**config.mk**
```make
export PLATFORM = asap7
export DESIGN_NAME = decode_pipe
export DESIGN_NICKNAME = d
export VERILOG_FILES = /design/src/rtl/decode_pkg.sv /design/src/rtl/decode_hazard.sv /design/src/rtl/decode_pipe.sv
export SDC_FILE = /design/constraint.sdc
export NUM_CORES = 1
export LEC_CHECK = 0
export BUFFER_PORTS_ARGS = -buffer_cell BUFx3_ASAP7_75t_R
export CORE_MARGIN = 1.5
export CORE_UTILIZATION = 55
export CORNER = BC
export CTS_CLUSTER_DIAMETER = 5
export DETAILED_ROUTE_END_ITERATION = 16
export PLACE_DENSITY_LB_ADDON = 0.15
export SLEW_MARGIN = 20
export SYNTH_ARGS = -nofsm -noshare
export SYNTH_HDL_FRONTEND = slang
export SYNTH_SLANG_ARGS = --single-unit
```
**constraint.sdc**
```tcl
# times in ps, capacitances in fF
create_clock -name clk -period 849 [get_ports clk]
set_clock_uncertainty 5 [all_clocks]
set_input_delay 0 -clock clk [delete_from_list [all_inputs] [get_ports clk]]
set_output_delay 0 -clock clk [all_outputs]
set_load 3 [all_outputs]
```
**src/rtl/decode_pkg.sv**
```systemverilog
// rtl/decode_pkg.sv - FSM states, field encodings and control decode for decode_pipe
package decode_pkg;

  typedef enum logic [1:0] {
    ST_RUN    = 2'd0,
    ST_SQUASH = 2'd1,
    ST_HALTED = 2'd2
  } state_t;

  // regDst: which instruction field names the destination register
  localparam logic [1:0] DST_RD_R = 2'b00;  // instr[4:2]
  localparam logic [1:0] DST_LINK = 2'b01;  // link register
  localparam logic [1:0] DST_RS   = 2'b10;  // instr[10:8]
  localparam logic [1:0] DST_RD_I = 2'b11;  // instr[7:5]

  // whichImm: immediate source field
  localparam logic [1:0] IMM_11 = 2'b00;
  localparam logic [1:0] IMM_5  = 2'b01;
  localparam logic [1:0] IMM_8  = 2'b10;

  // branchOp: condition tested on rd1
  localparam logic [1:0] BR_EQZ = 2'b00;
  localparam logic [1:0] BR_NEZ = 2'b01;
  localparam logic [1:0] BR_LTZ = 2'b10;
  localparam logic [1:0] BR_GEZ = 2'b11;

  localparam int LINK_REG_DEF = 7;

  typedef struct packed {
    logic [1:0] reg_dst;
    logic       reg_write;
    logic [1:0] which_imm;
    logic       to_ext;
    logic       jump;
    logic       jump_reg;
    logic       branch;
    logic [1:0] branch_op;
    logic       mem_read;
    logic       halt;
    logic       err;
  } ctrl_t;

  // Control decode from the 5-bit opcode in instr[15:11]
  function automatic ctrl_t control(input logic [4:0] op);
    ctrl_t c;
    c = '0;
    casez (op)
      5'b00000: c.halt = 1'b1;
      5'b00001: c.err = 1'b0;  // nop
      5'b00100: c.jump = 1'b1;
      5'b00110: begin c.jump = 1'b1; c.reg_write = 1'b1; c.reg_dst = DST_LINK; end
      5'b00101: begin c.jump_reg = 1'b1; c.which_imm = IMM_8; end
      5'b00111: begin
        c.jump_reg = 1'b1; c.which_imm = IMM_8; c.reg_write = 1'b1; c.reg_dst = DST_LINK;
      end
      5'b0100?: begin c.reg_write = 1'b1; c.reg_dst = DST_RD_I; c.which_imm = IMM_5; c.to_ext = 1'b1; end
      5'b0101?, 5'b101??: begin c.reg_write = 1'b1; c.reg_dst = DST_RD_I; c.which_imm = IMM_5; end
      5'b011??: begin c.branch = 1'b1; c.which_imm = IMM_8; c.branch_op = op[1:0]; end
      5'b10000: begin c.which_imm = IMM_5; c.to_ext = 1'b1; end
      5'b10001: begin
        c.reg_write = 1'b1; c.reg_dst = DST_RD_I; c.which_imm = IMM_5; c.to_ext = 1'b1; c.mem_read = 1'b1;
      end
      5'b10011: begin c.reg_write = 1'b1; c.reg_dst = DST_RS; c.which_imm = IMM_5; c.to_ext = 1'b1; end
      5'b10010, 5'b11000: begin c.reg_write = 1'b1; c.reg_dst = DST_RS; c.which_imm = IMM_8; end
      5'b11001, 5'b11011, 5'b111??: begin c.reg_write = 1'b1; c.reg_dst = DST_RD_R; end
      default: c.err = 1'b1;
    endcase
    return c;
  endfunction

endpackage

```
**src/rtl/decode_hazard.sv**
```systemverilog
// rtl/decode_hazard.sv - load-use hazard detection and decode ready generation
module decode_hazard (
  input  logic       run,
  input  logic       ex_stall,
  input  logic       ex_valid,
  input  logic       ex_memread,
  input  logic       ex_regwrite,
  input  logic [2:0] ex_writereg,
  input  logic [2:0] rs,
  input  logic [2:0] rt,
  input  logic       wb_conflict,
  output logic       id_ready
);
  logic hazard;

  // A load still in EX cannot hand its result to a reader in ID this cycle
  always_comb begin
    hazard   = ex_valid & ex_memread & ex_regwrite & ((ex_writereg == rs) | (ex_writereg == rt));
    id_ready = run & ~ex_stall & ~hazard & ~wb_conflict;
  end
endmodule

```
**src/rtl/decode_pipe.sv**
```systemverilog
// rtl/decode_pipe.sv - decode stage with register file, branch resolve and ID/EX register (option BYPASS_EN)
module decode_pipe
  import decode_pkg::*;
#(
  parameter int DATA_W        = 16,
  parameter int LINK_REG      = LINK_REG_DEF,
  parameter int HALT_MASK_CYC = 1
) (
  input  logic              clk,
  input  logic              rst,
  input  logic              if_valid,
  input  logic [15:0]       if_instr,
  input  logic [DATA_W-1:0] if_pc,
  output logic              id_ready,
  input  logic              wb_write,
  input  logic [2:0]        wb_reg,
  input  logic [DATA_W-1:0] wb_data,
  input  logic              ex_stall,
  output logic              ex_valid,
  output logic [15:0]       ex_instr,
  output logic [DATA_W-1:0] ex_rd1,
  output logic [DATA_W-1:0] ex_rd2,
  output logic [DATA_W-1:0] ex_imm,
  output logic [DATA_W-1:0] ex_link_pc,
  output logic [2:0]        ex_writereg,
  output logic              ex_regwrite,
  output logic              ex_memread,
  output logic              redirect,
  output logic [DATA_W-1:0] redirect_pc,
  output logic              halted,
  output logic              err
);
  localparam logic [2:0] LINK = 3'(LINK_REG);
  localparam int MCW = $clog2(HALT_MASK_CYC + 1) + 1;
  localparam logic [MCW-1:0] MASK_MAX = MCW'(HALT_MASK_CYC);

  state_t            state, state_nxt;
  ctrl_t             ctl;
  logic [DATA_W-1:0] regs [8];
  logic [MCW-1:0]    mask_cnt;
  logic [2:0]        rs, rt, writereg;
  logic [DATA_W-1:0] rd1, rd2, imm, target;
  logic              wb_hit_rs, wb_hit_rt, wb_conflict, accept, cond, taken, halt_now;

  assign rs        = if_instr[10:8];
  assign rt        = if_instr[7:5];
  assign ctl       = control(if_instr[15:11]);
  assign wb_hit_rs = wb_write && (wb_reg == rs);
  assign wb_hit_rt = wb_write && (wb_reg == rt);

`ifdef BYPASS_EN
  assign rd1         = wb_hit_rs ? wb_data : regs[rs];
  assign rd2         = wb_hit_rt ? wb_data : regs[rt];
  assign wb_conflict = 1'b0;
`else
  // Without forwarding, a reader of the register being written waits one cycle
  assign rd1         = regs[rs];
  assign rd2         = regs[rt];
  assign wb_conflict = wb_hit_rs | wb_hit_rt;
`endif

  decode_hazard u_hazard (
    .run         (state == ST_RUN),
    .ex_stall    (ex_stall),
    .ex_valid    (ex_valid),
    .ex_memread  (ex_memread),
    .ex_regwrite (ex_regwrite),
    .ex_writereg (ex_writereg),
    .rs          (rs),
    .rt          (rt),
    .wb_conflict (wb_conflict),
    .id_ready    (id_ready)
  );

  assign accept   = if_valid & id_ready;
  assign halt_now = accept & ctl.halt & (mask_cnt >= MASK_MAX);
  assign target   = ctl.jump_reg ? rd1 + imm : if_pc + imm;
  assign taken    = ctl.jump | ctl.jump_reg | (ctl.branch & cond);
  assign halted   = (state == ST_HALTED);

  // Immediate extraction and extension to the datapath width
  always_comb begin
    case (ctl.which_imm)
      IMM_11:  imm = {{(DATA_W-11){if_instr[10]}}, if_instr[10:0]};
      IMM_5:   imm = {{(DATA_W-5){ctl.to_ext & if_instr[4]}}, if_instr[4:0]};
      default: imm = {{(DATA_W-8){if_instr[7]}}, if_instr[7:0]};
    endcase
  end

  // Destination register and branch condition
  always_comb begin
    case (ctl.reg_dst)
      DST_RD_I: writereg = if_instr[7:5];
      DST_RD_R: writereg = if_instr[4:2];
      DST_LINK: writereg = LINK;
      default:  writereg = if_instr[10:8];
    endcase
    case (ctl.branch_op)
      BR_EQZ:  cond = (rd1 == '0);
      BR_NEZ:  cond = (rd1 != '0);
      BR_LTZ:  cond = rd1[DATA_W-1];
      default: cond = ~rd1[DATA_W-1];
    endcase
  end

  // Sequencing: a taken transfer squashes one wrong-path slot, a live halt parks the stage
  always_comb begin
    state_nxt = state;
    case (state)
      ST_RUN: begin
        if (halt_now)            state_nxt = ST_HALTED;
        else if (accept && taken) state_nxt = ST_SQUASH;
      end
      ST_SQUASH: state_nxt = ST_RUN;
      default:   state_nxt = ST_HALTED;
    endcase
  end

  // FSM state register
  always_ff @(posedge clk or negedge rst) begin
    if (!rst) state <= ST_RUN;
    else      state <= state_nxt;
  end

  // Halt mask counter, saturating once halts become live
  always_ff @(posedge clk or negedge rst) begin
    if (!rst)                     mask_cnt <= '0;
    else if (mask_cnt != MASK_MAX) mask_cnt <= mask_cnt + 1'b1;
  end

  // Register file write port
  always_ff @(posedge clk or negedge rst) begin
    if (!rst) begin
      for (int i = 0; i < 8; i++) regs[i] <= '0;
    end else if (wb_write) begin
      regs[wb_reg] <= wb_data;
    end
  end

  // ID/EX register: load on accept, bubble otherwise, frozen while execute stalls
  always_ff @(posedge clk or negedge rst) begin
    if (!rst) begin
      ex_valid    <= 1'b0;
      ex_instr    <= '0;
      ex_rd1      <= '0;
      ex_rd2      <= '0;
      ex_imm      <= '0;
      ex_link_pc  <= '0;
      ex_writereg <= '0;
      ex_regwrite <= 1'b0;
      ex_memread  <= 1'b0;
    end else if (!ex_stall) begin
      ex_valid <= accept;
      if (accept) begin
        ex_instr    <= if_instr;
        ex_rd1      <= rd1;
        ex_rd2      <= rd2;
        ex_imm      <= imm;
        ex_link_pc  <= if_pc;
        ex_writereg <= writereg;
        ex_regwrite <= ctl.reg_write;
        ex_memread  <= ctl.mem_read;
      end
    end
  end

  // Fetch redirect pulse and target
  always_ff @(posedge clk or negedge rst) begin
    if (!rst) begin
      redirect    <= 1'b0;
      redirect_pc <= '0;
    end else begin
      redirect <= accept & taken;
      if (accept && taken) redirect_pc <= target;
    end
  end

  // Sticky illegal-instruction flag
  always_ff @(posedge clk or negedge rst) begin
    if (!rst)                 err <= 1'b0;
    else if (accept && ctl.err) err <= 1'b1;
  end

endmodule

```
# Word level (Yosys, flattened, before mapping)
# Cells that the tools add are included.
[classes] n_addsub=3 mul=0 div_mod_pow=0 order_cmp=5 n_eq_ne=30 n_shift=0 n_mux=25 bitwise=23 n_reduce_logical=23
[ops] op="bitwise mux 128 bit" count=1
[ops] op="binary-select mux 16 bit (select 3 bit)" count=2
[ops] op="two-way mux 16 bit" count=6
[ops] op="demux 16 bit (select 3 bit)" count=1
[ops] op="== test 5 bit (second input constant)" count=7
[ops] op="adder 16 bit" count=2
[ops] op="one-hot mux 16 bit (2 select lines)" count=1
[ops] op="== test 5 x 3 -> 1 bit (second input constant)" count=4
[ops] op="OR reduction 18 bit" count=1
[ops] op="zero test 16 bit" count=1
[ops] op="nonzero test 16 bit" count=1
[ops] op="bitwise AND 1 bit" count=12
[ops] op="== test 3 bit" count=4
[ops] op="greater-or-equal comparator 4 bit (second input constant)" count=3
[ops] op="inverter 3 -> 4 bit" count=3
[ops] op="one-hot mux 3 bit (4 select lines)" count=1
[ops] op="one-hot mux 3 bit (3 select lines)" count=1
[ops] op="== test 2 x 1 -> 1 bit (second input constant)" count=4
[ops] op="== test 4 x 3 -> 1 bit (second input constant)" count=2
[ops] op="zero test 2 bit" count=4
[ops] op="one-hot mux 2 bit (2 select lines)" count=2
[ops] op="OR reduction 4 bit" count=2
[ops] op="== test 2 bit (second input constant)" count=3
[ops] op="== test 3 bit (second input constant)" count=2
[ops] op="20 further kinds" count=39
[word_totals] register_bits=236 latch_bits=0 ramBits=0 mem_bits_ro=0 input_bits=56 memories=0

# Logic depth before layout (Yosys ltp)
[logic_depth] word_depth=12 ltp_mapped=19 mapped_depth_nobuf=17

# Cells and area by module
# A second synthesis with hierarchy kept.
[hier_totals] hier_cells=1565 hier_area_um2=205.986
[by_module_without_submodules] mod="decode_pipe" instances=1 cells_per_inst=1554 area_per_inst_um2=204.426 seq_area_each_um2=85.672
[by_module_without_submodules] mod="decode_hazard" instances=1 cells_per_inst=11 area_per_inst_um2=1.560 seq_area_each_um2=0.000

# Least setup slack after synthesis
# OpenSTA, ideal clock, no wires.
[synth_path] kind="register -> register" start="reg regs[64] (netlist bit)" end="reg redirect_pc[15]" setup_time_ps=15.1 arrival_ps=374.9 required_ps=828.9 slack_ps=454.0 path_stages_with_launch=18 cell_sequence="DFFASRHQNx1 > NAND2x1 > OA211x2 > OR3x1 > AND3x1 > AO21x1 > NAND2x1 > FAx1 > FAx1 > INVx1 > OAI22x1 > AO31x2 > AO22x1 > AOI22x1 > OA211x2 > AO221x1 > NAND3x1 > AND5x1"
[synth_between] elab_chain_len=8 word_cells_on_any_way=11 classes_between="add/sub (1); mux (5); bitwise (2); reduce/logical (3)"
[synth_rtl] item="start: declaration" line_no="decode_pipe.sv:39" source="logic [DATA_W-1:0] regs [8];"
[synth_rtl] item="start signal: indexed assignment" line_no="decode_pipe.sv:136" source="regs[wb_reg] <= wb_data;"
[synth_rtl] item="binary-select mux 16 bit (select 3 bit) *" line_no="decode_pipe.sv:57" source="assign rd1 = regs[rs];"
[synth_rtl] item="two-way mux 16 bit (implied by the code) * (2 in series)" line_no="decode_pipe.sv:57"
[synth_rtl] item="branches (longest 5 deep; another with adder 16 bit)"
[synth_rtl] item="end signal: assignment" line_no="decode_pipe.sv:174" source="if (accept && taken) redirect_pc <= target;"
[synth_rtl] item="end: declaration" line_no="decode_pipe.sv:29" source="output logic [DATA_W-1:0] redirect_pc,"
# Mark *: on every way between the ends. The select of a mux whose other input is x is not followed.
# A chain may end at the register's enable or synchronous reset.

# Worst setup path after layout
[layout_path] start="in if_instr[6]" end="reg redirect_pc[15]"
[layout_between] elab_chain_len=8 word_cells_on_any_way=16 classes_between="add/sub (2); eq/ne (2); mux (2); bitwise (8); reduce/logical (2)"
[layout_rtl] item="start: declaration" line_no="decode_pipe.sv:12" source="input logic [15:0] if_instr,"
[layout_rtl] item="branches (longest 8 deep; another with adder 16 bit)"
# Parallel ways; which one is timed is not known.

==> impl_metrics.csv <==
group,metric,value,unit
floorplan,num_rows,71,
sta,slew_headroom,23.9,%
critical_path,cp_slowest_cell,"NAND2x2",
synthesis,ys_seq_area_share,41.2,%
critical_path,cp.arrival,574,ps
critical_path,end_kind,"flip-flop",
cts,clk_latency,74,ps
job,cap_violations,0,
cts,path_clk_slew,11,ps
finish,final_core_util,69.8,%
cts,clock_sinks,226,
pwr,total_power,0.00120,W
route,drt-vias-per-instance,7.33,
synthesis,yosysUniqueCellTypes,46,
finish,drive_above_1_share,39.1,%
floorplan,dieWidth,22.5,µm
synthesis,ys_warn_count,1,
sta,rsz0062_at_grt,"false",
global_route,grt_overflow_total,0,
global_route,grt_pass1_wl,8340,µm
sta,fmax,1.92,GHz
critical_path,worst-setup-path-type,"primary input to flip-flop",
pwr,seqPwrFrac,35.1,%
critical_path,worstRegToRegCells,10,
cts,cts_buffers,36,
placement,hpwl,3510,µm
synthesis,synth_area_leaders,"DFFASRHQNx1 (41%), AO21x1 (8.6%), OA211x2 (7.1%), NAND2x1 (7.0%), NOR2x1 (5.1%)",
synthesis,synth_largest_area_cell,"DFFASRHQNx1",
critical_path,rr_startpoint,"ex_writereg[0]$_DFFE_PN0P_",
cts,clock-root-buffer,"BUFx4",
floorplan,io_pins,162,
critical_path,cp_num_buf_inv,4,
pwr,p_comb_share,28.8,%
floorplan,dieArea,504,µm²
route,firstDrtPassIters,5,
route,finalWirelength,5510,µm
sta,finalHoldViolations,0,
pwr,swShare,33.2,%
critical_path,cp.depth,13,
placement,io_buffers,161,
cts,cts_buffer_depth,3,
pwr,p_int,0.000799,W
synthesis,synth.avg_cell_area,0.133,µm²
global_route,grt_pass1_vias,15100,
finish,syn2layout_area_growth,24.6,%
pwr,ir_drop,1.52,mV
cts,post-cts-setup-buffers,0,
critical_path,critPathMaxStageDelay,108,ps
sta,setup_viol,0,
critical_path,critPathLaunch,"if_instr[6]",
route,post-route-drc-count,0,
critical_path,crit_path_max_fanout,61,
cts,h-tree-depth,2,
synthesis,mappedNetlistArea,208,µm²
global_route,grt_max_degree,96,
route,wire_per_inst,2.35,µm
sta,fin_setup_tns,0,ps
critical_path,cp_cell_sequence,"BUFx2 -> BUFx3 -> INVx1 -> OA33x2 -> AND2x2 -> OR3x1 -> AND5x2 -> NAND2x2 -> OR4x1 -> OR2x6 -> INVx3 -> NAND3x1 -> AND5x1",
route,final_antenna_net_count,0,
finish,finalNetCount,2234,
worst_hold_path,holdCritPathClass,"primary input to flip-flop",
critical_path,required,902,ps
route,first_iter_violations,479,
synthesis,synthTopCellsByCount,"DFFASRHQNx1 (226), AO21x1 (204), INVx1 (184)",
floorplan,core_area,372,µm²
cts,cts_tree,"done",
critical_path,critPathCapture,"redirect_pc[15]$_DFFE_PN0P_",
synthesis,synthArstFlopShare,100,%
critical_path,r2r_slack,350,ps
critical_path,r2r_end,"redirect_pc[15]$_DFFE_PN0P_",
global_route,track_usage,12.8,%
route,vias,17200,
pwr,clkPwrFrac,36.1,%
synthesis,ys_seq_elements,226,
finish,antenna_cells,0,
pwr,p_sw,0.000396,W
sta,min_period,521,ps
critical_path,cpLargestDelayFamily,"simple AND/OR/NAND/NOR gates",
synthesis,netlist.area_leader.share,41.2,%
synthesis,yosysMostFrequentCell,"DFFASRHQNx1",
sta,max_slew.worst_pin.slew,243,ps
sta,post-route-period-util,61.4,%
floorplan,start_util,56.0,%
synthesis,syn_inst,1560,
sta,slew_violations,0,
placement,gp_congestion,0.566,
critical_path,critPathLaunchType,"primary input",
synthesis,ys.flop_type,"DFFASRHQNx1",
pwr,leakagePower,148,nW
floorplan,die_h,22.5,µm
pwr,powerDensity,4610,nW/µm²
run_status,status,"completed",
-- cell usage in the layout (no fill, tap or decap), types with 11 or more instances in the layout --
cell type    netlist  final
OA211x2          126    126
INVx1            184    184
NOR2x1           122    122
OR4x1             11     11
XOR2x2            17     17
TIEHIx1            1    226
NAND2x1          167    166
AND2x2            42     42
XNOR2x2           14     14
OR3x1             71     71
OA21x2            76     76
BUFx3             13    167
BUFx2             98    308
AND3x1            38     38
BUFx8              0     36
AOI21x1           43     43
OR2x2             15     15
AO21x1           204    204
DFFASRHQNx1      226    226
-- state kept, by name, indices dropped and copies added (netlist names) --
| signal | flops |
|---|---|
| regs | 128 |
| ex_instr | 16 |
| ex_link_pc | 16 |
| ex_rd1 | 16 |
| ex_rd2 | 16 |
| redirect_pc | 16 |
| ex_imm | 6 |
| ex_writereg | 3 |
| mask_cnt | 2 |
| state | 2 |
| err | 1 |
| ex_memread | 1 |
| ex_regwrite | 1 |
| ex_valid | 1 |
| redirect | 1 |
-- cell type report --
class	instances	area, µm²
repair buffers	474	37.1
flip-flops and latches	226	85.7
clock buffers	47	7.79
clock inverters	19	2.11
fillers	1963	112
multi-input cells	1026	104
tie cells	226	9.89
inverters	186	8.18
well taps	142	4.14
-- metrics by stage --
step	std cells	instance area [µm²]	hold slack, ps	worst slack [ps]
after detailed placement	1974	227	11.9	303
after floorplan	1785	218	-21.9	454
final	2346	259	2.26	328
after CTS	2343	259	0.0295	371
after global placement	1974	227	11.9	309
after global routing	2346	259	1.10	326
-- cell families after synthesis --
group	count (synthesis)	share of synthesized area, %
other cells	1	0.0210
compound gates	501	26.2
fa+ha+maj	7	0.512
flops	226	41.2
simple gates	484	20.8
buf+inv	307	8.70
xor+xnor	34	2.64
-- routing by layer --
metal | vias up | wire [µm] | track usage (%)
M1 | 6250 | - | -
M7 | - | 0 | 0
M4 | 154 | 738 | 3.27
M5 | 2 | 139 | 2.35
M3 | 1397 | 2720 | 26.6
M2 | 9393 | 1910 | 30.1
M6 | 0 | 0 | 0
-- tightest hold or removal path: stages --
cell	delay, ps
BUFx2	11
BUFx3	16
AND4x1	14
BUFx3	27
AO21x1	22
-- timing repair --
item	CTS	global route
endpoints found under the hold margin	314	8
hold buffers	303	3
endpoints found under the setup margin	0	0
-- power by group through the flow --
stage	Sequential (W)	Combinational (W)	Clock, W
global route	0.000423	0.000357	0.000449
floorplan	0.000420	0.000264	0
CTS	0.000420	0.000339	0.000433
global placement	0.000425	0.000303	0
finish	0.000420	0.000344	0.000432
detailed placement	0.000426	0.000306	0
-- worst min path at each step --
stage | startpoint | endpoint | slack (ps) | cells past startpoint
floorplan | rst | err$_DFFE_PN0P_ | -22 | 0
global placement | if_pc[9] | ex_link_pc[9]$_DFFE_PN0P_ | 12 | 2
detailed placement | if_pc[9] | ex_link_pc[9]$_DFFE_PN0P_ | 12 | 2
CTS | wb_data[7] | regs[7]$_DFFE_PN0P_ | 0.03 | 7
global route | if_instr[9] | ex_instr[9]$_DFFE_PN0P_ | 1 | 6
finish | wb_reg[2] | regs[18]$_DFFE_PN0P_ | 2 | 5
(Power assumes the default switching activity.)
